### config.mk
export PLATFORM = asap7
export DESIGN_NAME = tx_frame_ctrl_flat
export DESIGN_NICKNAME = d
export VERILOG_FILES = /design/src/rtl/tx_frame_ctrl_if.sv /design/src/rtl/tx_frame_ctrl.sv /design/src/flat_wrapper.sv
export SDC_FILE = /design/constraint.sdc
export NUM_CORES = 1
export LEC_CHECK = 0
export BUFFER_PORTS_ARGS = -buffer_cell BUFx4_ASAP7_75t_R
export CAP_MARGIN = 20
export CORE_UTILIZATION = 25
export CORNER = TC
export DETAILED_ROUTE_END_ITERATION = 8
export PLACE_DENSITY = 0.51
export SETUP_SLACK_MARGIN = 2.0
export SYNTH_ARGS = -nofsm -noshare
export SYNTH_HDL_FRONTEND = slang
export SYNTH_SLANG_ARGS = --single-unit
### constraint.sdc
# times in ps, capacitances in fF
create_clock -name clk -period 270 [get_ports clk]
set_clock_uncertainty 15 [all_clocks]
set_input_delay 54 -clock clk [delete_from_list [all_inputs] [get_ports clk]]
set_output_delay 54 -clock clk [all_outputs]
set_load 2 [all_outputs]
### src/rtl/tx_frame_ctrl_if.sv
`default_nettype none
// ============================================================================
// Module   : tx_frame_ctrl_if
// Brief    : Byte handshake between the frame controller and the UART TX.
// Revision : 1.0
// ============================================================================
interface tx_frame_ctrl_if;
    logic       tx_en;
    logic [7:0] tx_data;
    logic       tx_done;

    modport master (output tx_en, output tx_data, input tx_done);
    modport slave  (input tx_en, input tx_data, output tx_done);
endinterface
`default_nettype wire

### src/rtl/tx_frame_ctrl.sv
`default_nettype none
// ============================================================================
// Module   : tx_frame_ctrl
// Brief    : Periodic frame uploader (header, data bytes LSB-first, optional
//            checksum). Define TX_FRAME_CHECKSUM_EN to append the checksum byte.
// Revision : 1.0
// ============================================================================
module tx_frame_ctrl #(
    parameter int         N_BYTES  = 4,
    parameter int         PERIOD   = 5000000,
    parameter int         PERIOD_W = 25,
    parameter logic [7:0] HEADER   = 8'hA5
) (
    input  logic                 clk,
    input  logic                 rst,
    input  logic [8*N_BYTES-1:0] data_in_i,
    tx_frame_ctrl_if.master      tx,
    output logic                 busy_o,
    output logic                 frame_done_o,
    output logic                 overrun_o
);

`ifdef TX_FRAME_CHECKSUM_EN
    localparam int C_LAST_IDX = N_BYTES + 1;
`else
    localparam int C_LAST_IDX = N_BYTES;
`endif
    localparam int C_IDX_W = $clog2(N_BYTES + 2);

    localparam logic [1:0] C_ST_IDLE = 2'd0;
    localparam logic [1:0] C_ST_SEND = 2'd1;
    localparam logic [1:0] C_ST_GAP  = 2'd2;

    logic [1:0]           state_q,      state_d;
    logic [PERIOD_W-1:0]  cnt_q,        cnt_d;
    logic [C_IDX_W-1:0]   idx_q,        idx_d;
    logic [8*N_BYTES-1:0] shadow_q,     shadow_d;
    logic [7:0]           tx_data_q,    tx_data_d;
    logic                 frame_done_q, frame_done_d;
    logic                 overrun_q,    overrun_d;

    logic                 w_tick;
    logic [7:0]           w_next_byte;

    assign w_tick = (cnt_q == PERIOD_W'(PERIOD - 1));

`ifdef TX_FRAME_CHECKSUM_EN
    logic [7:0] w_checksum;

    always_comb begin
        w_checksum = 8'h00;
        for (int k = 0; k < N_BYTES; k++) begin
            w_checksum = w_checksum + shadow_q[8*k +: 8];
        end
    end
`endif

    // idx_q already points at the byte to load when the GAP state is reached
    always_comb begin
        w_next_byte = HEADER;
        for (int k = 0; k < N_BYTES; k++) begin
            if (idx_q == C_IDX_W'(k + 1)) begin
                w_next_byte = shadow_q[8*k +: 8];
            end
        end
`ifdef TX_FRAME_CHECKSUM_EN
        if (idx_q == C_IDX_W'(C_LAST_IDX)) begin
            w_next_byte = w_checksum;
        end
`endif
    end

    always_ff @(posedge clk) begin
        if (rst) begin
            state_q      <= C_ST_IDLE;
            cnt_q        <= '0;
            idx_q        <= '0;
            shadow_q     <= '0;
            tx_data_q    <= 8'h00;
            frame_done_q <= 1'b0;
            overrun_q    <= 1'b0;
        end else begin
            state_q      <= state_d;
            cnt_q        <= cnt_d;
            idx_q        <= idx_d;
            shadow_q     <= shadow_d;
            tx_data_q    <= tx_data_d;
            frame_done_q <= frame_done_d;
            overrun_q    <= overrun_d;
        end
    end

    always_comb begin
        state_d      = state_q;
        idx_d        = idx_q;
        shadow_d     = shadow_q;
        tx_data_d    = tx_data_q;
        cnt_d        = w_tick ? '0 : cnt_q + 1'b1;
        frame_done_d = 1'b0;
        // A tick that lands on a running frame (even its last cycle) is dropped
        overrun_d    = w_tick && (state_q != C_ST_IDLE);

        case (state_q)
            C_ST_IDLE: begin
                if (w_tick) begin
                    shadow_d  = data_in_i;
                    tx_data_d = HEADER;
                    idx_d     = '0;
                    state_d   = C_ST_SEND;
                end
            end
            C_ST_SEND: begin
                if (tx.tx_done) begin
                    if (idx_q == C_IDX_W'(C_LAST_IDX)) begin
                        frame_done_d = 1'b1;
                        state_d      = C_ST_IDLE;
                    end else begin
                        idx_d   = idx_q + 1'b1;
                        state_d = C_ST_GAP;
                    end
                end
            end
            C_ST_GAP: begin
                tx_data_d = w_next_byte;
                state_d   = C_ST_SEND;
            end
            default: begin
                state_d = C_ST_IDLE;
            end
        endcase
    end

    always_comb begin
        tx.tx_en     = (state_q == C_ST_SEND);
        tx.tx_data   = tx_data_q;
        busy_o       = (state_q != C_ST_IDLE);
        frame_done_o = frame_done_q;
        overrun_o    = overrun_q;
    end

endmodule
`default_nettype wire
### src/flat_wrapper.sv
// flat-port wrapper written by rule: the top's interface ports become plain ports
module tx_frame_ctrl_flat 
#(
    parameter int         N_BYTES  = 4,
    parameter int         PERIOD   = 5000000,
    parameter int         PERIOD_W = 25,
    parameter logic [7:0] HEADER   = 8'hA5
)
  (clk, rst, data_in_i, busy_o, frame_done_o, overrun_o, tx_tx_en, tx_tx_data, tx_tx_done);
  tx_frame_ctrl_if tx_i ();
  input  logic clk;
  input  logic rst;
  input  logic [8*N_BYTES-1:0] data_in_i;
  output logic busy_o;
  output logic frame_done_o;
  output logic overrun_o;
  output wire logic [$bits(tx_i.tx_en)-1:0] tx_tx_en;
  output wire logic [$bits(tx_i.tx_data)-1:0] tx_tx_data;
  input wire logic [$bits(tx_i.tx_done)-1:0] tx_tx_done;
  assign tx_tx_en = tx_i.tx_en;
  assign tx_tx_data = tx_i.tx_data;
  assign tx_i.tx_done = tx_tx_done;
  tx_frame_ctrl #(.N_BYTES(N_BYTES), .PERIOD(PERIOD), .PERIOD_W(PERIOD_W), .HEADER(HEADER)) u_core (.clk(clk), .rst(rst), .data_in_i(data_in_i), .tx(tx_i), .busy_o(busy_o), .frame_done_o(frame_done_o), .overrun_o(overrun_o));
endmodule
### Word-level counts from Yosys, hierarchy flattened

Cells that the tools add are included.

* register bits: 72
* bits of input ports: 35
* output and inout port bits: 12
* word-level logic and storage cells: 47

* add/subtract/negate cells: 2
* eq/ne operators: 10
* mux-type cells: 15
* bitwise gates (word level): 2
* reduce and logical (&&, ||, !) cells: 11

Operator list (count)
* 8-bit two-way mux: 5
* 25-bit by 1-bit adder with 25-bit output, second input constant: 1
* 25-bit by 23-bit equality test with 1-bit output, second input constant: 1
* 8-bit case mux with 2 select lines: 1
* 3-bit two-way mux: 3
* 3-bit by 2-bit equality test with 1-bit output, second input constant: 2
* 2-bit two-way mux: 3
* 2-bit case mux with 3 select lines: 1
* 3-bit case mux with 2 select lines: 1
* 2-bit AND reduction: 3
* 2-bit nonzero test: 3
* 2-bit by 1-bit inequality test with 1-bit output, second input constant: 2
* 4-bit AND reduction: 1
* 3-bit by 1-bit adder with 3-bit output, second input constant: 1
* 3-bit by 1-bit equality test with 1-bit output, second input constant: 1
* 3-bit equality test, second input constant: 1
* 3-bit OR reduction: 1
* 2-bit by 1-bit equality test with 1-bit output, second input constant: 1
* 2-bit equality test, second input constant: 1
* 2-bit logical NOT: 1
* 2-bit inequality test, second input constant: 1
* 1-bit inverter: 2
* 2-bit OR reduction: 1
* 1-bit logical AND: 1
* 1-bit two-way mux: 1

### Logic depth before layout (Yosys ltp)

Gate-level depths: netlist of the first run.

* depth after elaboration: 6
* depth in mapped cells: 8
* mapped depth without buffers: 5

### Worst setup path after synthesis of the first run

No wires, ideal clock.

* kind: flip-flop to flip-flop
* start point: register u_core.cnt_q[0]
* end point: register u_core.tx_data_q[5] (netlist: u_core.tx.tx_data[5])
* library setup time: 20.1 ps
* arrival time: 273.6 ps
* data required time: 234.9 ps
* slack: -38.8 ps
* stages on the path, launching flop included: 9
* path buffers: 3
* period minus slack after synthesis: 308.8 ps
* path through: DFFHQNx1 OR5x1 BUFx6f NOR2x2 AND5x2 BUFx12f BUFx6f OR3x1 AND3x2

* longest elaborated chain between the ends: 3

Ends and longest elaborated chain
* from (decl): RTL line tx_frame_ctrl.sv:35 `logic [PERIOD_W-1:0] cnt_q, cnt_d;`
* from (signal assigned): RTL line tx_frame_ctrl.sv:84 `cnt_q <= cnt_d;`
* 25-bit by 23-bit equality test with 1-bit output: RTL line tx_frame_ctrl.sv:45 `assign w_tick = (cnt_q == PERIOD_W'(PERIOD - 1));`
* 2-bit by 1-bit inequality test with 1-bit output (no line)
* 2-bit AND reduction (no line)
* to (signal assigned): RTL line tx_frame_ctrl.sv:87 `tx_data_q <= tx_data_d;`
* to (decl): RTL line tx_frame_ctrl.sv:38 `logic [7:0] tx_data_q, tx_data_d;`

No other way between the ends.
A chain may end at the register's enable or synchronous reset.

### Worst setup path in the final report of the first run

* start point: register u_core.cnt_q[20]
* end point: register u_core.cnt_q[2]

* longest elaborated chain between the ends: 2

Ends and longest elaborated chain (RTL line)
* 25-bit by 23-bit equality test with 1-bit output: tx_frame_ctrl.sv:45
* 2-bit OR reduction (no line)

No other way between the ends.

==> results of run 1 <==
[metal layers]
metal  up-vias  wire (um)  track usage [%]
M1        1643          -                -
M7           -          0                0
M2        2158        554             14.3
M6           0          0                0
M3         162        555             10.6
M4          31         75             1.56
M5           0         39             1.93
[registers in the layout, indices dropped and copies added (netlist names)]
| signal | flops |
|---|---|
| u_core.idx_q | 3 |
| u_core.frame_done_o | 1 |
| u_core.tx.tx_data | 8 |
| u_core.state_q | 2 |
| u_core.overrun_o | 1 |
| u_core.cnt_q | 25 |
| u_core.shadow_q | 32 |
[cell usage after synthesis (9+ instances only)]
cell type,n
DFFHQNx1,72
INVx1,54
AO21x1,41
AND3x1,37
OA211x2,35
OR3x1,27
BUFx2,18
NAND2x1,16
NOR2x1,15
AND2x2,14
OA21x2,13
OAI21x1,9
OR2x2,9
[power by group through the flow]
stage | sequential [mW] | combinational [mW] | clock, mW
detailed placement | 0.330 | 0.0351 | 0
global route | 0.317 | 0.0400 | 0.260
CTS | 0.317 | 0.0368 | 0.248
finish | 0.317 | 0.0384 | 0.245
floorplan | 0.330 | 0.0172 | 0
global placement | 0.330 | 0.0349 | 0
[worst paths after layout]
path | start | slack, ps | cells after the start | end
max | u_core.cnt_q[20]$_SDFF_PP0_ | -36 | 8 | u_core.cnt_q[2]$_SDFF_PP0_
min | rst | 6 | 2 | u_core.idx_q[2]$_SDFFE_PP0P_
max reg2reg | u_core.cnt_q[20]$_SDFF_PP0_ | -36 | 8 | u_core.cnt_q[2]$_SDFF_PP0_
min reg2reg | u_core.cnt_q[22]$_SDFF_PP0_ | 59 | 2 | u_core.cnt_q[22]$_SDFF_PP0_
[cell type report]
class,count,area [um^2]
repair buffers,127,13.7
flip-flops and latches,72,21.0
multi-input cells,256,26.1
inverters,54,2.42
clock buffers,16,2.00
well taps,104,3.03
fillers,976,133
[repair_timing]
item	4_1_cts	5_1_grt
resized for setup	41	13
hold buffers	1	0
endpoints found under the hold margin	1	0
endpoints found under the setup margin	68	69
setup buffers	15	3
cloned	11	1
pin swaps	46	20
[per-stage QoR]
| stage | hold WS [ps] | cells |
|---|---|---|
| after floorplan | 41.1 | 411 |
| after global placement | 59.4 | 583 |
| after detailed placement | 58.8 | 583 |
| after CTS | 3.42 | 625 |
| after global routing | 2.93 | 629 |
| final | 6.27 | 629 |
[cells by family after synthesis]
family | after synthesis
AO/OA/AOI/OAI | 108
flip-flops | 72
AND/OR/NAND/NOR | 144
XOR/XNOR | 4
buffers and inverters | 83
==> metrics.md, run 1 <==
| Metric | Value |
|---|---|
| Status | finished, violations left |
| Failing checks | setup timing |
| Post-synthesis xor/xnor area fraction | 1.24% |
| RSZ-0062 raised after global routing | yes |
| Most used cell, CP | BUFx6f |
| WP buf/inv | 3 |
| Final WS setup | -36.3 ps |
| Startpoint types | flop |
| P_sw | 0.127 mW |
| Site row count | 52 |
| #FFs+latches synth | between 70 and 80 |
| Leak Pwr | between 80 and 90 nW |
| Post-Syn Area per Cell | roughly 0.13 um^2 |
| Mapped Cells | 411 |
| Main synth FF type | DFFHQNx1 |
| Post-layout util | 34.0% |
| Simple logic cell fraction of the synthesized area | 25.9% |
| Die Wd | ~16 um |
| Worst-path cell chain | AND4x1 -> AND5x1 -> AND5x2 -> BUFx6f -> BUFx6f -> NOR2x2 -> BUFx3 -> AND3x1 |
| Distinct cells, synth | 30 |
| Clk pin slew, worst setup/hold paths | 22 ps |
| Vias in the first global route | 3955 |
| Clock power share | 40.8% |
| Placed Area | 61.4 um^2 |
| Gp weighted congestion | 0.521 |
| Compound-Gate Fraction of Synth Area | 22.0% |
| DRT Pass-1 Iters | 6 |
| Fin. max-slew vios | 0 |
| Die footprint | 268 um^2 |
| Number of synthesis warnings | 1 |
| Via count | 3994 |
| Largest family of logic cells by synthesized area | simple AND/OR/NAND/NOR gates |
| Internal Power | 0.473 mW |
| Clock Latency Late Sink | 64 ps |
| Post-synth ARST share | 0% |
| Area share of fa/ha/maj cells after synthesis | 0% |
| Mapped Nets | 446 |
| CP Capture Type | flop |
| CP max FO | 6 |
| Layout net count | 555 |
| Share of cells above drive strength 1 | 43.6% |
| Area fraction of the dominant cell type after synthesis | 40.6% |
| Height of the die | ~16 um |
| GRT Total Usage | 5.79% |
| Ports | 47 |
| Synth area leader | DFFHQNx1 |
| Initial core utilization | 25.7% |
| Clk buf depth | 2 |
| Commonest cells after routing, fill and taps aside | 72 x DFFHQNx1, 58 x BUFx3, 53 x BUFx4 |
| Number of diodes | 0 |
| Hold Fails Final Rpt | 0 |
| Ranking of synthesized cells by area | DFFHQNx1 41%, OA211x2 7.9%, AO21x1 6.9% |
| Final setup TNS | -1929 ps |
| Seq pwr share | 52.8% |
| Final WL | between 1000 and 1500 um |
| Via density | 6.35 |
| Worst Tran Pin Value | slightly below 60 ps |
| Switch share | 21.1% |
| Post-route cell area | 68.2 um^2 |
| Slew HR | between 80% and 90% |
| CTS tree | done |
| Total CTS buffers | 9 |
| Power density over cell area | 8800 nW/um^2 |
| Post-Syn Area | 51.7 um^2 |
| DRC Markers | 0 |
| Critical path's largest stage delay | 57 ps |
| Final setup fails | 66 |
| Worst setup path category | flop to flop |
| MaxCap Viol Count | 0 |
| Root buffer cell | BUFx4 |
| Hpwl dp | 846 um |
| Slowest-stage cell, CP | DFFHQNx1 |
| Arrival time at the worst endpoint | 352 ps |
| Peak VDD IR | 0.00213 V |
| Top delay family on crit path | simple AND/OR/NAND/NOR gates |
| Max Clk Rate | 3260 MHz |
| PortBufs | between 40 and 50 |
| H-tree Lvls | 3 |
| Power Total | 0.600 mW |
| Antenna Nets Post-Route | 0 |
| # clock sinks | a little over 70 |
| Area delta synth->final | 32.0% |
| Min Tclk post-route | slightly above 300 ps |
| GRT overflow | 0 |
| WL per Instance | just under 2 um |
| Core ar. | 201 um^2 |
| Largest net degree at the start of global routing | 26 |
| First-pass GRT wire length | about 2000 um |
| Commonest non-fill, non-tap cell in the layout | DFFHQNx1 |
| Final period util | 113% |
| Crit path required time | 315 ps |
| Seq/Total Area, Yosys | 40.6% |
| Worst Hold Class | input pin to flop |
| Combinational share of power | 6.4% |
| Pre-CTS setup slack | -56.1 ps |
| Initial drt markers | 78 |
No activity file was read; power rests on OpenSTA's default activity.
==> run 2, diff against run 1 <==
--- a/config.mk
+++ b/config.mk
@@ -10,6 +10,7 @@
 export CORE_UTILIZATION = 25
 export CORNER = TC
 export DETAILED_ROUTE_END_ITERATION = 8
+export MAX_ROUTING_LAYER = M5
 export PLACE_DENSITY = 0.51
 export SETUP_SLACK_MARGIN = 2.0
 export SYNTH_ARGS = -nofsm -noshare
==> run 2 against run 1 <==
Compared with the run above:
- the run still ends with setup timing unresolved
- clock power shrank 7%
- setup slack lost 0.60 ps
- non-clock buffer count shrank 4
- cell area shrank 1.3%
- clock-buffer cell count shrank 2
- critical path type unchanged
- largest cell class unchanged
- largest power group unchanged
==> metrics.md, run 2 (synthesis results as in run 1) <==
| Metric | Value |
|---|---|
| Worst setup path category | flop to flop |
| Max reg flops | 32 (unchanged) |
| Finished Layout Cells | 625 (-0.64%) |
| Slowest-stage cell, CP | DFFHQNx1 |
| Ports | 47 (unchanged) |
| Startpoint types | flop |
| H-tree Lvls | 3 (unchanged) |
| Register-to-register setup slack | -37 ps (about the same) |
| Worst setup startpoint | u_core.cnt_q[15]$_SDFF_PP0_ |
| Peak VDD IR | 0.00260 V (+22%) |
| Via density | 6.40 (+0.82%) |
| Min Tclk post-route | 307 ps (+0.604 ps) |
| Total CTS buffers | 9 (unchanged) |
| Placed Area | 61.4 um^2 (unchanged) |
| FF-to-FF End | u_core.shadow_q[5]$_SDFFE_PP0P_ |
| Initial core utilization | 25.7% (unchanged) |
| Share of cells above drive strength 1 | 43.4% (-0.24 points) |
| Fin. max-slew vios | 0 (unchanged) |
| First-pass GRT wire length | 1930 um (-1.3%) |
| GRT Total Usage | 7.48% (+1.7 points) |
| Clock power share | 39.0% (-1.8 points) |
| CP max FO | 12 (+6) |
| WL per Instance | 1.96 um (+0.64%) |
| Layout net count | 552 (-0.54%) |
| Worst Tran Pin Value | 60.1 ps (+0.830 ps) |
| Post-layout util | 33.5% (-0.45 points) |
| CTS tree | done |
| Vias in the first global route | 3881 (-1.9%) |
| Failing checks | setup timing |
| R2r worst-path depth | 7 (-1) |
| Status | finished, violations left |
| Pre-CTS setup slack | -60.2 ps (-4.11 ps) |
| Post-route cell area | 67.3 um^2 (-1.3%) |
| Hold Fails Final Rpt | 0 (unchanged) |
| Arrival time at the worst endpoint | 343 ps (-8 ps) |
| Reg with most FFs | u_core.shadow_q |
| Seq pwr share | 54.3% (+1.5 points) |
| Final period util | 114% (+0.22 points) |
| Via count | 4001 (+0.18%) |
| Slew HR | 81.2% (-0.26 points) |
| Max Clk Rate | 3260 MHz (-0.20%) |
| Area delta synth->final | 30.2% |
| Core ar. | 201 um^2 (unchanged) |
| Hpwl dp | 848 um (+0.31%) |
| Die footprint | 268 um^2 (unchanged) |
| FF-to-FF Start | u_core.cnt_q[15]$_SDFF_PP0_ |
| Internal Power | 0.457 mW (-3.6%) |
| Gp weighted congestion | 0.563 (+8.1%) |
| Final setup fails | 66 (unchanged) |
| Combinational share of power | 6.7% (+0.3 points) |
| Leak Pwr | 79.4 nW (-3.2%) |
| Clk pin slew, worst setup/hold paths | 22 ps (about the same) |
| Worst setup endpoint | u_core.shadow_q[5]$_SDFFE_PP0P_ |
| DRC Markers | 0 (unchanged) |
| RSZ-0062 raised after global routing | yes |
| Final WS setup | -36.9 ps (-0.604 ps) |
| Switch share | 21.7% (+0.62 points) |
| Commonest non-fill, non-tap cell in the layout | DFFHQNx1 |
| Commonest cells after routing, fill and taps aside | 72 x DFFHQNx1, 59 x BUFx3, 53 x BUFx4 |
| Clk buf depth | 2 (unchanged) |
| Antenna Nets Post-Route | 0 (unchanged) |
| Root buffer cell | BUFx4 |
| Power density over cell area | 8660 nW/um^2 (-1.5%) |
| DRT Pass-1 Iters | 4 (-2) |
| Number of diodes | 0 (unchanged) |
| Critical path's largest stage delay | 58 ps (+2 ps) |
| Final WL | 1220 um (unchanged) |
| Worst-path cell chain | AND4x1 -> AND5x1 -> AND5x2 -> BUFx6f -> BUFx12f -> AO21x1 -> OA211x2 |
| Initial drt markers | 91 (+17%) |
| MaxCap Viol Count | 0 (unchanged) |
| Die Wd | 16.4 um (unchanged) |
| Clock Latency Late Sink | 63 ps (about the same) |
| Largest net degree at the start of global routing | 26 (unchanged) |
| GRT overflow | 0 (unchanged) |
| Power Total | 0.583 mW (-2.8%) |
| Placed instance count | 583 (unchanged) |
| # clock sinks | 72 (unchanged) |
| P_sw | 0.127 mW (about the same) |
| PortBufs | 46 (unchanged) |
| Height of the die | 16.4 um (unchanged) |
| Worst Hold Class | input pin to flop |
| Site row count | 52 (unchanged) |
| Fill cell count | 973 (-0.31%) |
| Crit path required time | 306 ps (-9 ps) |
| CP Capture Type | flop |
run 2: worst min-delay path by stage:
| stage | from | to | cells past startpoint |
|---|---|---|---|
| final | rst | u_core.idx_q[2]$_SDFFE_PP0P_ | 2 |
| after global routing | rst | u_core.idx_q[2]$_SDFFE_PP0P_ | 2 |
| after CTS | tx_tx_done | u_core.state_q[1]$_SDFFE_PP0P_ | 2 |
| after detailed placement | u_core.cnt_q[22]$_SDFF_PP0_ | u_core.cnt_q[22]$_SDFF_PP0_ | 2 |
| after global placement | u_core.cnt_q[22]$_SDFF_PP0_ | u_core.cnt_q[22]$_SDFF_PP0_ | 2 |
| after floorplan | tx_tx_done | u_core.frame_done_o$_SDFF_PP0_ | 1 |
run 2: final cells by class:
cell class | count | area, um^2 | area share (%)
Multi-Input combinational cell | 257 | 26.1 | 38.8
Clock buffer | 14 | 1.72 | 2.56
Timing Repair Buffer | 123 | 12.9 | 19.2
Tap cell | 104 | 3.03 | 4.51
Clock inverter | 1 | 0.0729 | 0.108
Sequential cell | 72 | 21.0 | 31.2
Inverter | 54 | 2.42 | 3.60
run 2: per-layer routing:
layer | wire, um | GRT usage (%) | up-vias
M7 | 0 | - | -
M6 | 0 | - | 0
M5 | 33 | 1.73 | 0
M4 | 89 | 1.87 | 32
M3 | 545 | 10.3 | 178
M2 | 555 | 14.3 | 2153
M1 | - | - | 1638
run 2: through the flow:
step | hold slack, ps | TNS [ps]
after global routing | 4.38 | -2125
after detailed placement | 59.9 | -2257
final | 7.43 | -1793
after floorplan | 41.1 | -1865
after global placement | 59.4 | -2139
after CTS | 0.213 | -1671
run 2: what timing repair did:
action | in CTS | in global routing
gates resized for setup | 32 | 14
pin swaps | 13 | 27
setup buffers | 8 | 9
gates cloned | 9 | 1
hold endpoints to repair | 0 | 1
hold buffers | 0 | 1
setup endpoints to repair | 68 | 68
run 2: worst max-delay path: cells and delay by family, from the launching register on:
| family | cells | cell delay [ps] |
|---|---|---|
| flip-flops | 1 | 58 |
| buffers and inverters | 2 | 46 |
| AO/OA/AOI/OAI | 2 | 46 |
| AND/OR/NAND/NOR | 3 | 125 |
run 2: power by group through the flow:
stage / clock (mW) / sequential, mW / combinational [mW]
after floorplan: 0 / 0.330 / 0.0172
after global placement: 0 / 0.330 / 0.0349
after detailed placement: 0 / 0.330 / 0.0350
after CTS: 0.231 / 0.317 / 0.0371
after global routing: 0.241 / 0.317 / 0.0405
final: 0.228 / 0.317 / 0.0388
==> run 3, diff against run 2 <==
--- a/config.mk
+++ b/config.mk
@@ -5,6 +5,7 @@
 export SDC_FILE = /design/constraint.sdc
 export NUM_CORES = 1
 export LEC_CHECK = 0
+export ABC_AREA = 1
 export BUFFER_PORTS_ARGS = -buffer_cell BUFx4_ASAP7_75t_R
 export CAP_MARGIN = 20
 export CORE_UTILIZATION = 25
==> run 3 against run 2 <==
Compared with the run above:
- the flow still finishes with violations (setup timing)
- routed wire length grew 0.49%
- final cell count grew 11%
- core utilization shrank 0.20 points
- largest power group unchanged
- setup slack gained 28 ps
- cell area grew 14%
- via count grew 4.6%
- largest cell class unchanged
- synthesized area grew 12%
- clock-buffer cell count shrank 3
- die area grew 11%
- highest routed layer unchanged
==> metrics.md, run 3 <==
| Metric | Value |
|---|---|
| Max Clk Rate | 3580 MHz (+9.9%) |
| Worst Tran Pin Value | 107 ps (+46.7 ps) |
| Crit path required time | 308 ps (+2 ps) |
| Fin. max-slew vios | 0 (unchanged) |
| Worst Hold Class | input pin to flop |
| Height of the die | 17.2 um (+5.3%) |
| Initial drt markers | 63 (-31%) |
| Hpwl dp | 933 um (+10%) |
| Post-Syn Area per Cell | 0.128 um^2 (+2.1%) |
| Distinct cells, synth | 32 (+6.7%) |
| Post-route cell area | 76.4 um^2 (+14%) |
| Clock Latency Late Sink | 67 ps (+3 ps) |
| WP buf/inv | 2 (unchanged) |
| Area fraction of the dominant cell type after synthesis | 36.2% (-4.5 points) |
| Via count | 4185 (+4.6%) |
| Clk pin slew, worst setup/hold paths | 26 ps (+4 ps) |
| Area delta synth->final | 31.6% |
| Placed Area | 70.7 um^2 (+15%) |
| Power density over cell area | 8190 nW/um^2 (-5.5%) |
| Vias in the first global route | 4086 (+5.3%) |
| Die Wd | 17.2 um (+5.3%) |
| Status | finished, violations left |
| Via density | 6.02 (-5.9%) |
| Number of diodes | 0 (unchanged) |
| Final WL | 1230 um (+0.49%) |
| Final period util | 103% (-10 points) |
| M2 wire length | 521 um (-6.1%) |
| CTS tree | done |
| Worst setup path category | flop to flop |
| Die footprint | 297 um^2 (+11%) |
| WL per Instance | 1.77 um (-9.6%) |
| Leak Pwr | 87.5 nW (+10%) |
| Most common library cells after synthesis | 72 x DFFHQNx1, 50 x OAI21x1, 49 x INVx1 |
| Core ar. | 229 um^2 (+14%) |
| Total CTS buffers | 9 (unchanged) |
| Site row count | 56 (+7.7%) |
| Commonest cells after routing, fill and taps aside | 70 x DFFHQNx1, 67 x BUFx3, 53 x BUFx4 |
| Post-synth ARST share | 0% (unchanged) |
| Top delay family on crit path | simple AND/OR/NAND/NOR gates |
| Initial core utilization | 25.3% (-0.42 points) |
| Ports | 47 (unchanged) |
| Min Tclk post-route | 279 ps (-27.5 ps) |
| GRT Total Usage | 6.79% (-0.69 points) |
| Layout net count | 613 (+11%) |
| DRC Markers | 0 (unchanged) |
| Max reg flops | 32 (unchanged) |
| First-pass GRT wire length | 1990 um (+3.2%) |
| Antenna Nets Post-Route | 0 (unchanged) |
| MaxCap Viol Count | 0 (unchanged) |
| H-tree Lvls | 3 (unchanged) |
| Hold Fails Final Rpt | 0 (unchanged) |
| GRT overflow | 0 (unchanged) |
| Reg with most FFs | u_core.shadow_q |
| Power Total | 0.626 mW (+7.3%) |
| Final WS setup | -9.38 ps (+27.5 ps) |
| Main synth FF type | DFFHQNx1 |
| Commonest non-fill, non-tap cell in the layout | DFFHQNx1 |
| Share of cells above drive strength 1 | 38.9% (-4.4 points) |
| PortBufs | 46 (unchanged) |
| Area of the multi-input gates | 32.6 um^2 (+25%) |
| #FFs+latches synth | 72 (unchanged) |
| Synth area leader | DFFHQNx1 |
| Final setup fails | 50 (-24%) |
| Root buffer cell | BUFx4 |
| Critical path's largest stage delay | 67 ps (+9 ps) |
| Reg area | 21.0 um^2 (+0.14%) |
| Fill cell count | 1046 (+7.5%) |
| DR WL M3 | 603 um (+11%) |
| Slowest-stage cell, CP | DFFHQNx1 |
| Slew HR | 66.6% (-15 points) |
| Worst-path cell chain | INVx2 -> NAND2x1 -> NOR2x1 -> NAND2x1 -> NOR2x1 -> NAND2x2 -> AND2x4 -> BUFx6f -> AND3x1 |
| Clk buf depth | 2 (unchanged) |
| Post-layout util | 33.3% (-0.20 points) |
| # clock sinks | 72 (unchanged) |
| Mapped Nets | 487 (+9.2%) |
| Arrival time at the worst endpoint | 318 ps (-26 ps) |
| Failing checks | setup timing |
| Count leader, synth | DFFHQNx1 |
| Number of synthesis warnings | 1 (unchanged) |
| Post-Syn Area | 58.1 um^2 (+12%) |
| Startpoint types | flop |
| Seq/Total Area, Yosys | 36.2% (-4.5 points) |
| Ranking of synthesized cells by area | DFFHQNx1 36%, OAI21x1 10%, AND3x1 6.9% |
| RSZ-0062 raised after global routing | yes |
| CP max FO | 7 (-5) |
| Mapped Cells | 452 (+10%) |
| DRT Pass-1 Iters | 4 (unchanged) |
| CP Capture Type | flop |
| Largest net degree at the start of global routing | 31 (+19%) |
| Peak VDD IR | 0.00383 V (+47%) |
| Gp weighted congestion | 0.608 (+7.9%) |
| Wire length on M4 | 70 um (-21%) |
==> run 3: cell types whose count changed after synthesis, sizes merged, moves of 6 or more <==
cell	previous run	this run
NOR2	16	39
OAI21	9	50
OA211	35	0
OA21	13	6
NAND2	17	37
OR4	6	0
BUF	29	23
OR3	27	35
NAND3	0	8
AND3	39	64
AOI21	1	17
AO21	41	11
OR2	9	0
==> run 3: worst register-to-register path, stage by stage, from the launching register on <==
cell and delay [ps]:
DFFHQNx1 67, INVx2 14, NAND2x1 14, NOR2x1 14
NAND2x1 15, NOR2x1 18, NAND2x2 28, AND2x4 35
BUFx6f 23, AND3x1 26
==> run 3: layout make-up <==
cell class	count	share of cell area, %
multi-input combinational	302	42.7
sequential	72	27.5
timing repair buffer	138	18.8
tap	112	4.27
inverter	55	3.45
clock buffer	11	2.35
clock inverter	5	0.916
==> run 3: routing by layer <==
layer	share of wire [%]	GRT usage [%]
M7	0	-
M6	0	-
M2	42	11.6
M5	2.8	1.65
M4	5.7	1.92
M3	49	10.3
==> run 3: worst paths after layout <==
check             depth (start not counted)                                 to                         startpoint  slack, ps
setup reg to reg                          9        u_core.cnt_q[15]$_SDFF_PP0_         u_core.cnt_q[5]$_SDFF_PP0_         -9
setup / recovery                          9        u_core.cnt_q[15]$_SDFF_PP0_         u_core.cnt_q[5]$_SDFF_PP0_         -9
hold / removal                            3       u_core.idx_q[2]$_SDFFE_PP0P_                                rst          9
hold reg to reg                           1  u_core.tx.tx_data[2]$_SDFFE_PP0P_  u_core.tx.tx_data[2]$_SDFFE_PP0P_         38
==> run 3: through the flow <==
| stage | instances | hold slack (ps) | setup WS [ps] | setup TNS, ps |
|---|---|---|---|---|
| after CTS | 691 | 6.82 | -9.67 | -279 |
| after detailed placement | 658 | 38.5 | -16.8 | -571 |
| after global placement | 658 | 38.6 | -20.4 | -460 |
| final | 695 | 9.32 | -9.38 | -265 |
| after global routing | 695 | 5.92 | -19.9 | -960 |
| after floorplan | 452 | 36.4 | -7.26 | -85.1 |
==> run 3: cell families (layout without fill, tap and decap cells) <==
| family | Yosys count | count (layout) | synth area share [%] |
|---|---|---|---|
| buf+inv | 78 | 209 | 8.59 |
| compound gates | 98 | 98 | 19.6 |
| flops | 72 | 72 | 36.2 |
| simple gates | 202 | 202 | 35.1 |
| xor+xnor | 2 | 2 | 0.577 |
==> run 3: power breakdown <==
group          total, mW  internal [mW]  switching [mW]
clock network      0.278          0.145           0.133
logic             0.0328         0.0196          0.0131
registers          0.315          0.314         0.00103
==> run 3: what timing repair did <==
item	CTS	global route
hold buffers	2	0
hold endpoints to repair	7	0
endpoints found under the setup margin	66	69
setup buffers	15	4
pin swaps	15	17
gates resized for setup	24	4
